`config.mk`:
```
export PLATFORM = asap7
export DESIGN_NAME = sipo_deserializer
export DESIGN_NICKNAME = d
export VERILOG_FILES = /design/src/rtl/sipo_deserializer.sv
export SDC_FILE = /design/constraint.sdc
export NUM_CORES = 1
export LEC_CHECK = 0
export BUFFER_PORTS_ARGS = -buffer_cell BUFx2_ASAP7_75t_R
export CORE_MARGIN = 2.5
export CORE_UTILIZATION = 30
export CORNER = TC
export CTS_CLUSTER_SIZE = 20
export DETAILED_ROUTE_END_ITERATION = 10
export PLACE_DENSITY = 0.47
export SLEW_MARGIN = 10
export SYNTH_ARGS = -nofsm -noshare
export SYNTH_HDL_FRONTEND = slang
export SYNTH_SLANG_ARGS = --single-unit
```
`constraint.sdc`:
```
# times in ps, capacitances in fF
create_clock -name clk -period 200 [get_ports clk]
set_input_delay 10 -clock clk [delete_from_list [all_inputs] [get_ports clk]]
set_output_delay 10 -clock clk [all_outputs]
set_load 3 [all_outputs]
```
`src/rtl/sipo_deserializer.sv`:
```
// Serial-in / parallel-out receiver with a double-buffered valid/ready word output.
// Bits shift in LSB- or MSB-first; the direction is latched on the first bit of each word.
module sipo_deserializer #(
    parameter int WIDTH = 8,
    localparam int CW = $clog2(WIDTH + 1)
) (
    input  logic             clk,
    input  logic             rst_n,
    input  logic             en_shift,
    input  logic             sin,
    input  logic             right_left,
    input  logic             clear,
    output logic [WIDTH-1:0] data_out,
    output logic             data_valid,
    input  logic             data_ready,
    output logic             overrun,
    output logic [CW-1:0]    bit_cnt
);

    typedef enum logic {IDLE, SHIFT} state_t;

    state_t           state_q, state_d;
    logic [WIDTH-1:0] sreg, sreg_d, shifted;
    logic [CW-1:0]    cnt_d;
    logic             dir_q, dir_d, shift_dir;
    logic             complete;

    // The first bit of a word uses the live direction input; later bits use the latched one.
    assign shift_dir = (state_q == IDLE) ? right_left : dir_q;
    assign shifted   = shift_dir ? {sin, sreg[WIDTH-1:1]}
                                 : {sreg[WIDTH-2:0], sin};

    always_comb begin
        state_d  = state_q;
        cnt_d    = bit_cnt;
        sreg_d   = sreg;
        dir_d    = dir_q;
        complete = 1'b0;
        if (clear) begin
            state_d = IDLE;
            cnt_d   = '0;
            sreg_d  = '0;
        end else if (en_shift) begin
            sreg_d = shifted;
            case (state_q)
                IDLE: begin
                    dir_d   = right_left;
                    cnt_d   = CW'(1);
                    state_d = SHIFT;
                end
                SHIFT: begin
                    if (bit_cnt == CW'(WIDTH - 1)) begin
                        cnt_d    = '0;
                        state_d  = IDLE;
                        complete = 1'b1;
                    end else begin
                        cnt_d = bit_cnt + CW'(1);
                    end
                end
                default: state_d = IDLE;
            endcase
        end
    end

    always_ff @(posedge clk or negedge rst_n) begin
        if (!rst_n) begin
            state_q <= IDLE;
            sreg    <= '0;
            bit_cnt <= '0;
            dir_q   <= 1'b0;
        end else begin
            state_q <= state_d;
            sreg    <= sreg_d;
            bit_cnt <= cnt_d;
            dir_q   <= dir_d;
        end
    end

    // A finished word loads only if the holding register is empty or draining this edge.
    always_ff @(posedge clk or negedge rst_n) begin
        if (!rst_n) begin
            data_out   <= '0;
            data_valid <= 1'b0;
            overrun    <= 1'b0;
        end else begin
            if (complete && (!data_valid || data_ready)) begin
                data_out   <= sreg_d;
                data_valid <= 1'b1;
            end else if (data_valid && data_ready) begin
                data_valid <= 1'b0;
            end
            if (clear)
                overrun <= 1'b0;
            else if (complete && data_valid && !data_ready)
                overrun <= 1'b1;
        end
    end

endmodule

```
==> results of run 1 <==
-- through the flow --
step           hold WS, ps  instances  total power [mW]
5_1_grt              0.345        251             0.246
4_1_cts              0.244        250             0.238
6_report              1.88        251             0.238
3_5_place_dp          31.5        233             0.155
3_3_place_gp          29.9        233             0.154
2_1_floorplan        -11.2        152             0.140
-- worst register-to-register path, stage delays in order (launching register included) --
cell         delay (ps)
DFFASRHQNx1          77
NOR3x1               34
AND5x2               48
AO21x1               23
OA21x2               22
-- flip-flops by register name, summed over array words and instances, names as in the netlist --
signal,flops
data_out,8
state_q,1
bit_cnt,4
data_valid,1
overrun,1
sreg,8
dir_q,1
-- cells in the mapped netlist --
cell type	instances	area share (%)
OAI22x1	1	0.79
AOI21x1	7	4.4
TIEHIx1	1	0.24
NAND2x2	3	2.4
AND4x1	2	1.1
NOR2x1	8	3.8
OA21x2	10	5.5
INVx2	1	0.32
BUFx3	1	0.47
OA211x2	1	0.63
AND3x1	8	3.8
AO21x2	2	1.1
NOR3x1	1	0.87
DFFASRHQNx1	24	49
OR4x1	1	0.55
AOI211x1	1	0.95
AND2x2	2	0.95
OAI21x1	1	0.63
OR3x1	2	0.95
INVx1	20	4.7
NAND2x1	2	0.95
AND5x2	1	1.6
OR2x2	4	1.9
BUFx6f	2	1.6
AO21x1	20	9.5
BUFx2	3	1.2
-- timing repair --
action	4_1_cts	5_1_grt
hold buffers	9	0
setup buffers	2	1
endpoints found under the hold margin	32	0
endpoints found under the setup margin	21	23
cloned	2	0
gates resized for setup	12	8
pin swaps	12	7
-- area by class of cell --
cell class,instances,share of cell area (%)
Tie cell,24,4.15
Clock buffer,4,1.56
Sequential cell,24,35.9
Inverter,21,4.15
Multi-Input combinational cell,79,32.7
Tap cell,56,6.45
Timing Repair Buffer,43,15.0
-- power groups by stage --
stage | combinational (mW) | sequential [mW] | clock, mW
finish | 0.0649 | 0.0971 | 0.0765
global route | 0.0681 | 0.0974 | 0.0807
global placement | 0.0540 | 0.100 | 0
detailed placement | 0.0542 | 0.100 | 0
floorplan | 0.0405 | 0.0996 | 0
CTS | 0.0634 | 0.0971 | 0.0775
-- layout by cell type (no fill, tap or decap), types with 2 or more instances in the layout --
| cell type | Yosys | layout |
|---|---|---|
| AO21x1 | 20 | 20 |
| AND3x1 | 8 | 8 |
| INVx2 | 1 | 3 |
| NAND2x2 | 3 | 3 |
| NOR2x1 | 8 | 8 |
| OR2x2 | 4 | 4 |
| TIEHIx1 | 1 | 24 |
| OA21x2 | 10 | 10 |
| AND4x1 | 2 | 2 |
| BUFx3 | 1 | 11 |
| AND5x2 | 1 | 2 |
| NAND2x1 | 2 | 2 |
| BUFx6f | 2 | 7 |
| BUFx2 | 3 | 28 |
| AO21x2 | 2 | 2 |
| AOI21x1 | 7 | 7 |
| INVx1 | 20 | 16 |
| DFFASRHQNx1 | 24 | 24 |
| AND2x2 | 2 | 2 |
| OR3x1 | 2 | 2 |
-- metal layers --
layer  part of all wire [%]  vias up  global-route usage [%]
M1                        -      537                       -
M2                       42      767                    6.98
M3                       48       60                    5.87
M4                      8.0       15                   0.963
M5                      2.2        0                   0.760
M6                        0        0                       0
M7                        0        -                       0
-- path summary, 6_finish.rpt --
check                      depth (start not counted)  slack, ps                      end
max in group asynchronous                          4        156  data_out[0]$_DFFE_PN0P_
setup / recovery                                   4        -20  data_out[6]$_DFFE_PN0P_
hold / removal                                     3          2  data_out[7]$_DFFE_PN0P_
hold reg to reg                                    1         55      overrun$_DFFE_PN0P_
min in group asynchronous                          4         13   data_valid$_DFFE_PN0P_
setup reg to reg                                   4        -20  data_out[6]$_DFFE_PN0P_
-- cell families after synthesis --
family	synth area share [%]
AO/OA/AOI/OAI	23.5
buffers and inverters	8.28
flip-flops	49.2
other	0.237
AND/OR/NAND/NOR	18.8
==> results.md, run 1 <==
* Maximum clock rate at 4550 MHz
* Mapped Cells at 129
* CP Buf/Inv Count at 0
* Clock sinks at 24
* Post-synthesis cell area at 18.5 µm²
* Pre-CTS WS at -19.5 ps
* Reg-to-Reg Start: bit_cnt[0]$_DFFE_PN0P_
* Sequential cell area at 9.10 µm²
* CTS Root Cell: BUFx2
* Final Slew Violations at 0
* Fill count at 324
* TritonCTS Buffers at 3
* M4 WL post-DR at 32 µm
* Internal at 0.154 mW
* Flop pwr share at 40.7%
* Crit. Startpoint: bit_cnt[0]$_DFFE_PN0P_
* Fin crit period at 220 ps
* Worst VDD drop at 2710 µV
* Layout area overhead at 36.9%
* Iter 0 DRT Violations at 15
* Setup violations, final at 19
* Via count at 1,379
* Final nets at 203
* Max clock buf depth at 2
* Share of layout cells above drive strength 1 at 39.5%
* Placer's final routability congestion estimate at 0.521
* Post-synthesis sequential area ratio at 49.2%
* Wire length on M2 at 167 µm
* Vias in the first global route at 1,270
* Clock group share of total power at 32.1%
* Cell family with most CP delay: simple AND/OR/NAND/NOR gates
* CP max FO at 5
* RSZ-0062 raised after global routing: true
* Final core occ at 43.1%
* Final Hold Fails at 0
* Switching power of the nets at 0.0843 mW
* WS Path Type: reg -> reg
* Routed wire length at 402 µm
* HP Class: in -> reg
* Crit path DAT at 254 ps
* Slew HR at 67.2%
* DP Area at 23.0 µm²
* Failing checks: negative setup slack
* Outcome: finished with violations
* CP peak stage delay at 77 ps
* Fin crit share at 110%
* GRT overflow at 0
* IO Port Bufs at 20
* Worst setup EP type: flip-flop
* Skew final at 5.74 ps
* CTS H-tree lvls at 1
* HP Start: sin
* DRT Pass-1 Iters at 3
* Ports at 21
* Residual DRC count at 0
* Die W at 12.9 µm
* Power per cell area at 9420 mW/mm²
* Multi-input logic area at 8.28 µm²
* Clock Latency Late Sink at 51 ps
* Clock transition at the registers of the reported paths at 43 ps
* Maxcap violations at 0
* Slew @ Worst Pin at 105 ps
* Avg WL per Cell at 1.60 µm
* Initial core utilization at 31.4%
* Yosys warning count at 1
* First-pass GRT wire length at 642 µm
* Detailed placer's ending HPWL at 303 µm
* Avg Cell Area, Syn at 0.143 µm²
* Site Rows at 28
* Die Y at 12.9 µm
* Worst Setup Slack, final at -19.6 ps
* Critical Path Start Type: flip-flop
* Vias per cell at 5.49
* CP Data Required Time at 235 ps
* Ant diodes at 0
* Core area at 58.8 µm²
* #FFs+latches synth at 24
* Crit-path slowest cell: DFFASRHQNx1
* Die area at 165 µm²
* CP cell instances: NOR3x1 > AND5x2 > AO21x1 > OA21x2
* Switching Share at 35.4%
* CTS tree: built
* Comb pwr share at 27.2%
* Setup TNS Final at -218 ps
* Gr usage total at 3.01%
* M3 WL post-DR at 192 µm
* Leak at 19.5 nW
* Synth cell types at 26
* Pin count of the biggest net entering global routing at 25
* Final antenna-violating net count at 0
* Fin area at 25.3 µm²
(Power assumes the default switching activity.)
==> inputs of run 2 (changes only) <==
--- a/config.mk
+++ b/config.mk
@@ -6,12 +6,14 @@
 export NUM_CORES = 1
 export LEC_CHECK = 0
 export BUFFER_PORTS_ARGS = -buffer_cell BUFx2_ASAP7_75t_R
+export CELL_PAD_IN_SITES_DETAIL_PLACEMENT = 0
+export CELL_PAD_IN_SITES_GLOBAL_PLACEMENT = 1
 export CORE_MARGIN = 2.5
 export CORE_UTILIZATION = 30
 export CORNER = TC
 export CTS_CLUSTER_SIZE = 20
 export DETAILED_ROUTE_END_ITERATION = 10
-export PLACE_DENSITY = 0.47
+export PLACE_DENSITY = 0.56
 export SLEW_MARGIN = 10
 export SYNTH_ARGS = -nofsm -noshare
 export SYNTH_HDL_FRONTEND = slang
==> results.md, run 2 (same netlist as run 1, synthesis figures left out) <==
* Fin Hold WS at -0.582 ps
* Critical Path Start Type: flip-flop
* Site Rows at 28
* CTS tree: built
* Worst Setup Slack, final at -10.5 ps
* M3 WL post-DR at 192 µm
* Final antenna-violating net count at 0
* Die Y at 12.9 µm
* Slew @ Worst Pin at 106 ps
* Fin crit period at 211 ps
* Placer's final routability congestion estimate at 0.517
* Core area at 58.8 µm²
* Final Slew Violations at 0
* M4 WL post-DR at 29 µm
* Slew HR at 66.7%
* HP Class: in -> async
* Skew final at 3.93 ps
* Most frequent cells in the layout: 28 x BUFx2, 24 x DFFASRHQNx1, 24 x TIEHIx1, 20 x AO21x1
* Power per cell area at 8720 mW/mm²
* Failing checks: negative hold slack, negative setup slack
* Max clock buf depth at 2
* Clock sinks at 24
* CTS Root Cell: BUFx2
* Setup violations, final at 17
* Die area at 165 µm²
* Fin crit share at 105%
* Residual DRC count at 0
* Die W at 12.9 µm
* Detailed placer's ending HPWL at 297 µm
* Crit path DAT at 246 ps
* Layout area overhead at 37.3%
* Ports at 21
* Initial core utilization at 31.4%
* IO Port Bufs at 20
* Iter 0 DRT Violations at 50
* Largest regs: data_out: 8 flops, sreg: 8 flops, bit_cnt: 4 flops
* FF-to-FF setup slack at -11 ps
* Final nets at 207
* Maximum clock rate at 4750 MHz
* Maxcap violations at 0
* Pin count of the biggest net entering global routing at 25
* Clock Latency Late Sink at 49 ps
* Leak at 19.8 nW
* First-pass GRT wire length at 650 µm
* WS Path Type: reg -> reg
* Via count at 1,385
* Vias in the first global route at 1,270
* TritonCTS Buffers at 3
* DRT Pass-1 Iters at 2
* Avg WL per Cell at 1.59 µm
* CP Data Required Time at 236 ps
* Wire length on M2 at 173 µm
* Outcome: finished with violations
* Setup TNS Final at -128 ps
* Fill count at 308
* Final Hold Fails at 4
* Commonest non-fill, non-tap cell in the layout: BUFx2
* Share of layout cells above drive strength 1 at 40.4%
* Ant diodes at 0
* Clock transition at the registers of the reported paths at 41 ps
* Worst VDD drop at 2520 µV
* Worst setup EP type: flip-flop
* RSZ-0062 raised after global routing: true
* CTS H-tree lvls at 1
* CP max FO at 5
* GRT overflow at 0
* Routed wire length at 403 µm
* Vias per cell at 5.45
* Gr usage total at 3.03%
## run 2: changes by cell type in the layout (fill, tap and decap cells not counted)
cell    delta
BUFx3      +5
BUFx6f     -1
BUFx8      -1
INVx2      +1
INVx5      -1
## run 2: final timing paths
kind,start,end,cells past startpoint
worst max-delay path,bit_cnt[0]$_DFFE_PN0P_,data_out[0]$_DFFE_PN0P_,4
worst min-delay path,rst_n,data_out[0]$_DFFE_PN0P_,3
worst max register to register,bit_cnt[0]$_DFFE_PN0P_,data_out[0]$_DFFE_PN0P_,4
worst min register to register,overrun$_DFFE_PN0P_,overrun$_DFFE_PN0P_,1
max in group asynchronous,rst_n,sreg[6]$_DFF_PN0_,3
min in group clk,sin,data_out[7]$_DFFE_PN0P_,3
## run 2: power breakdown
group | leakage, nW | internal (mW) | switching, mW | total, mW
Sequential | 3.52 | 0.0911 | 0.00540 | 0.0965
Combinational | 16.1 | 0.0317 | 0.0347 | 0.0663
Clock | 0.205 | 0.0158 | 0.0426 | 0.0584
Total | 19.8 | 0.139 | 0.0826 | 0.221
## run 2: area by class of cell
class	count	area [µm²]	area share, %
Sequential cell	24	9.10	35.8
Timing Repair Buffer	47	4.10	16.1
Multi-Input combinational cell	79	8.28	32.6
Inverter	21	1.01	3.96
Tap cell	56	1.63	6.43
Tie cell	24	1.05	4.14
Clock buffer	3	0.219	0.862
## run 2: critical path, cell delays in order, from the launching register on
cell and delay (ps):
DFFASRHQNx1 75, NOR3x1 28, AND5x2 50, AO21x1 22, OA21x2 21
## run 2: stage by stage
step	worst slack (ps)	total power [mW]	instance area [µm²]	std cells	utilization (%)
after floorplan	-16.8	0.140	19.5	152	-
after global placement	-17.9	0.156	23.2	235	39.4
after detailed placement	-17.4	0.156	23.2	235	39.4
after CTS	-10.9	0.221	24.9	251	42.4
after global routing	-17.8	0.230	25.4	254	43.2
final	-10.5	0.221	25.4	254	43.2
## run 2: metal layers
metal  vias up  track usage, %  part of all wire [%]
M7           -               0                     0
M6           0               0                     0
M5           0           0.687                   2.0
M4          13            1.08                   7.2
M3          57            5.65                    48
M2         771            7.26                    43
M1         544               -                     -
## run 2: repair_timing
| action | 4_1_cts | 5_1_grt |
|---|---|---|
| pin swaps | 13 | 9 |
| resized for setup | 9 | 7 |
| setup endpoints to repair | 21 | 26 |
| gates cloned | 2 | 0 |
| setup buffers | 4 | 2 |
| endpoints found under the hold margin | 31 | 1 |
| hold buffers | 7 | 1 |
==> inputs of run 3 (changes only) <==
--- a/config.mk
+++ b/config.mk
@@ -8,6 +8,7 @@
 export BUFFER_PORTS_ARGS = -buffer_cell BUFx2_ASAP7_75t_R
 export CELL_PAD_IN_SITES_DETAIL_PLACEMENT = 0
 export CELL_PAD_IN_SITES_GLOBAL_PLACEMENT = 1
+export CORE_ASPECT_RATIO = 1.1
 export CORE_MARGIN = 2.5
 export CORE_UTILIZATION = 30
 export CORNER = TC
==> results.md, run 3 (same netlist as run 1, synthesis figures left out) <==
* Die area at 165 µm²
* Crit path DAT at 251 ps
* Initial core utilization at 31.9%
* CP cell instances: NOR3x1 > AND5x2 > AO21x1 > OA21x2
* Placer's final routability congestion estimate at 0.522
* Pin count of the biggest net entering global routing at 25
* M3 WL post-DR at 201 µm
* WS Path Type: reg -> reg
* Largest regs: data_out: 8 flops, sreg: 8 flops, bit_cnt: 4 flops
* Residual DRC count at 0
* Cell family with most CP delay: simple AND/OR/NAND/NOR gates
* CP peak stage delay at 76 ps
* Fin crit period at 217 ps
* RSZ-0062 raised after global routing: true
* Maxcap violations at 0
* Commonest non-fill, non-tap cell in the layout: BUFx2
* Critical Path Start Type: flip-flop
* Worst Setup Slack, final at -17.4 ps
* CP max FO at 5
* Gr usage total at 3.07%
* Failing checks: negative setup slack
* Final Slew Violations at 0
* TritonCTS Buffers at 3
* Fin crit share at 109%
* CP Data Required Time at 233 ps
* CTS H-tree lvls at 1
* First-pass GRT wire length at 653 µm
* CTS Root Cell: BUFx2
* Power per cell area at 8650 mW/mm²
* Detailed placer's ending HPWL at 306 µm
* Routed wire length at 411 µm
* Vias per cell at 5.45
* CTS tree: built
* GRT overflow at 0
* Site Rows at 29
* Crit-path slowest cell: DFFASRHQNx1
* Die W at 12.5 µm
* DP Area at 23.1 µm²
* Pre-CTS WS at -21.9 ps
* HP Class: in -> async
* Iter 0 DRT Violations at 29
* Final Hold Fails at 0
* Ant diodes at 0
* Worst VDD drop at 2320 µV
* DRT Pass-1 Iters at 2
* Clock Latency Late Sink at 48 ps
* Vias in the first global route at 1,295
* Layout area overhead at 34.6%
* Final nets at 202
* Clock sinks at 24
* Worst setup EP type: flip-flop
* Avg WL per Cell at 1.64 µm
* Fill count at 332
* CP Buf/Inv Count at 0
* Setup violations, final at 19
* Leak at 18.8 nW
* Wire length on M2 at 162 µm
* Maximum clock rate at 4600 MHz
* Max clock buf depth at 2
* Fin area at 24.9 µm²
* Share of layout cells above drive strength 1 at 38.3%
* M4 WL post-DR at 35 µm
* Final antenna-violating net count at 0
* Slew HR at 64.4%
* Slew @ Worst Pin at 114 ps
* Ports at 21
* Clock transition at the registers of the reported paths at 38 ps
* Skew final at 4.16 ps
* Most frequent cells in the layout: 27 x BUFx2, 24 x DFFASRHQNx1, 24 x TIEHIx1, 20 x AO21x1, 17 x INVx1
* Via count at 1,367
* IO Port Bufs at 20
* Core area at 57.9 µm²
* Outcome: finished with violations
* Die Y at 13.2 µm
## run 3: worst reg2reg max path: cells and delay by family, from the launching register on
family	cells	stage delay, ps
AO/OA/AOI/OAI	2	44
flip-flops	1	76
AND/OR/NAND/NOR	2	83
## run 3: timing repair
action                                 4_1_cts  5_1_grt
endpoints found under the hold margin       32        0
hold buffers                                 8        0
pin swaps                                   11        5
setup endpoints to repair                   21       24
setup buffers                                3        1
cloned                                       1        0
gates resized for setup                      8        5
## run 3: metal layers
| layer | vias up | GRT usage, % | part of all wire, % |
|---|---|---|---|
| M4 | 14 | 1.23 | 8.5 |
| M7 | - | 0 | 0 |
| M6 | 0 | 0 | 0 |
| M5 | 0 | 0.894 | 2.7 |
| M1 | 533 | - | - |
| M3 | 60 | 6.02 | 49 |
| M2 | 760 | 6.77 | 39 |
## run 3: worst paths after layout
check	cells past startpoint	start	to	slack [ps]
max in group asynchronous	3	rst_n	sreg[3]$_DFF_PN0_	167
setup / recovery	4	bit_cnt[0]$_DFFE_PN0P_	data_out[4]$_DFFE_PN0P_	-17
min in group clk	4	clear	overrun$_DFFE_PN0P_	3
hold / removal	3	rst_n	data_valid$_DFFE_PN0P_	0.2
setup reg to reg	4	bit_cnt[0]$_DFFE_PN0P_	data_out[4]$_DFFE_PN0P_	-17
hold reg to reg	1	overrun$_DFFE_PN0P_	overrun$_DFFE_PN0P_	56
## run 3: cell type report
type / count / area, µm² / area share [%]
tie: 24 / 1.05 / 4.22
inverter: 21 / 0.991 / 3.98
clock buffer: 3 / 0.219 / 0.879
tap: 58 / 1.69 / 6.80
multi-input combinational: 78 / 8.19 / 32.9
sequential: 24 / 9.10 / 36.6
timing repair buffer: 43 / 3.65 / 14.6
## run 3: power by group
group          leakage (nW)  switching [mW]  internal, mW
clock                 0.205          0.0401        0.0158
sequential             3.52         0.00571        0.0912
combinational          15.0          0.0335        0.0290
## run 3: per-stage QoR
stage / utilization (%) / total power [mW] / TNS, ps / hold WS [ps] / instances
2_1_floorplan: - / 0.140 / -163 / -11.2 / 152
3_3_place_gp: 39.8 / 0.155 / -284 / 30.4 / 235
3_5_place_dp: 39.8 / 0.155 / -309 / 31.0 / 235
4_1_cts: 42.6 / 0.218 / -227 / 0.698 / 250
5_1_grt: 43.0 / 0.225 / -339 / 0.166 / 251
6_report: 43.0 / 0.215 / -237 / 0.151 / 251
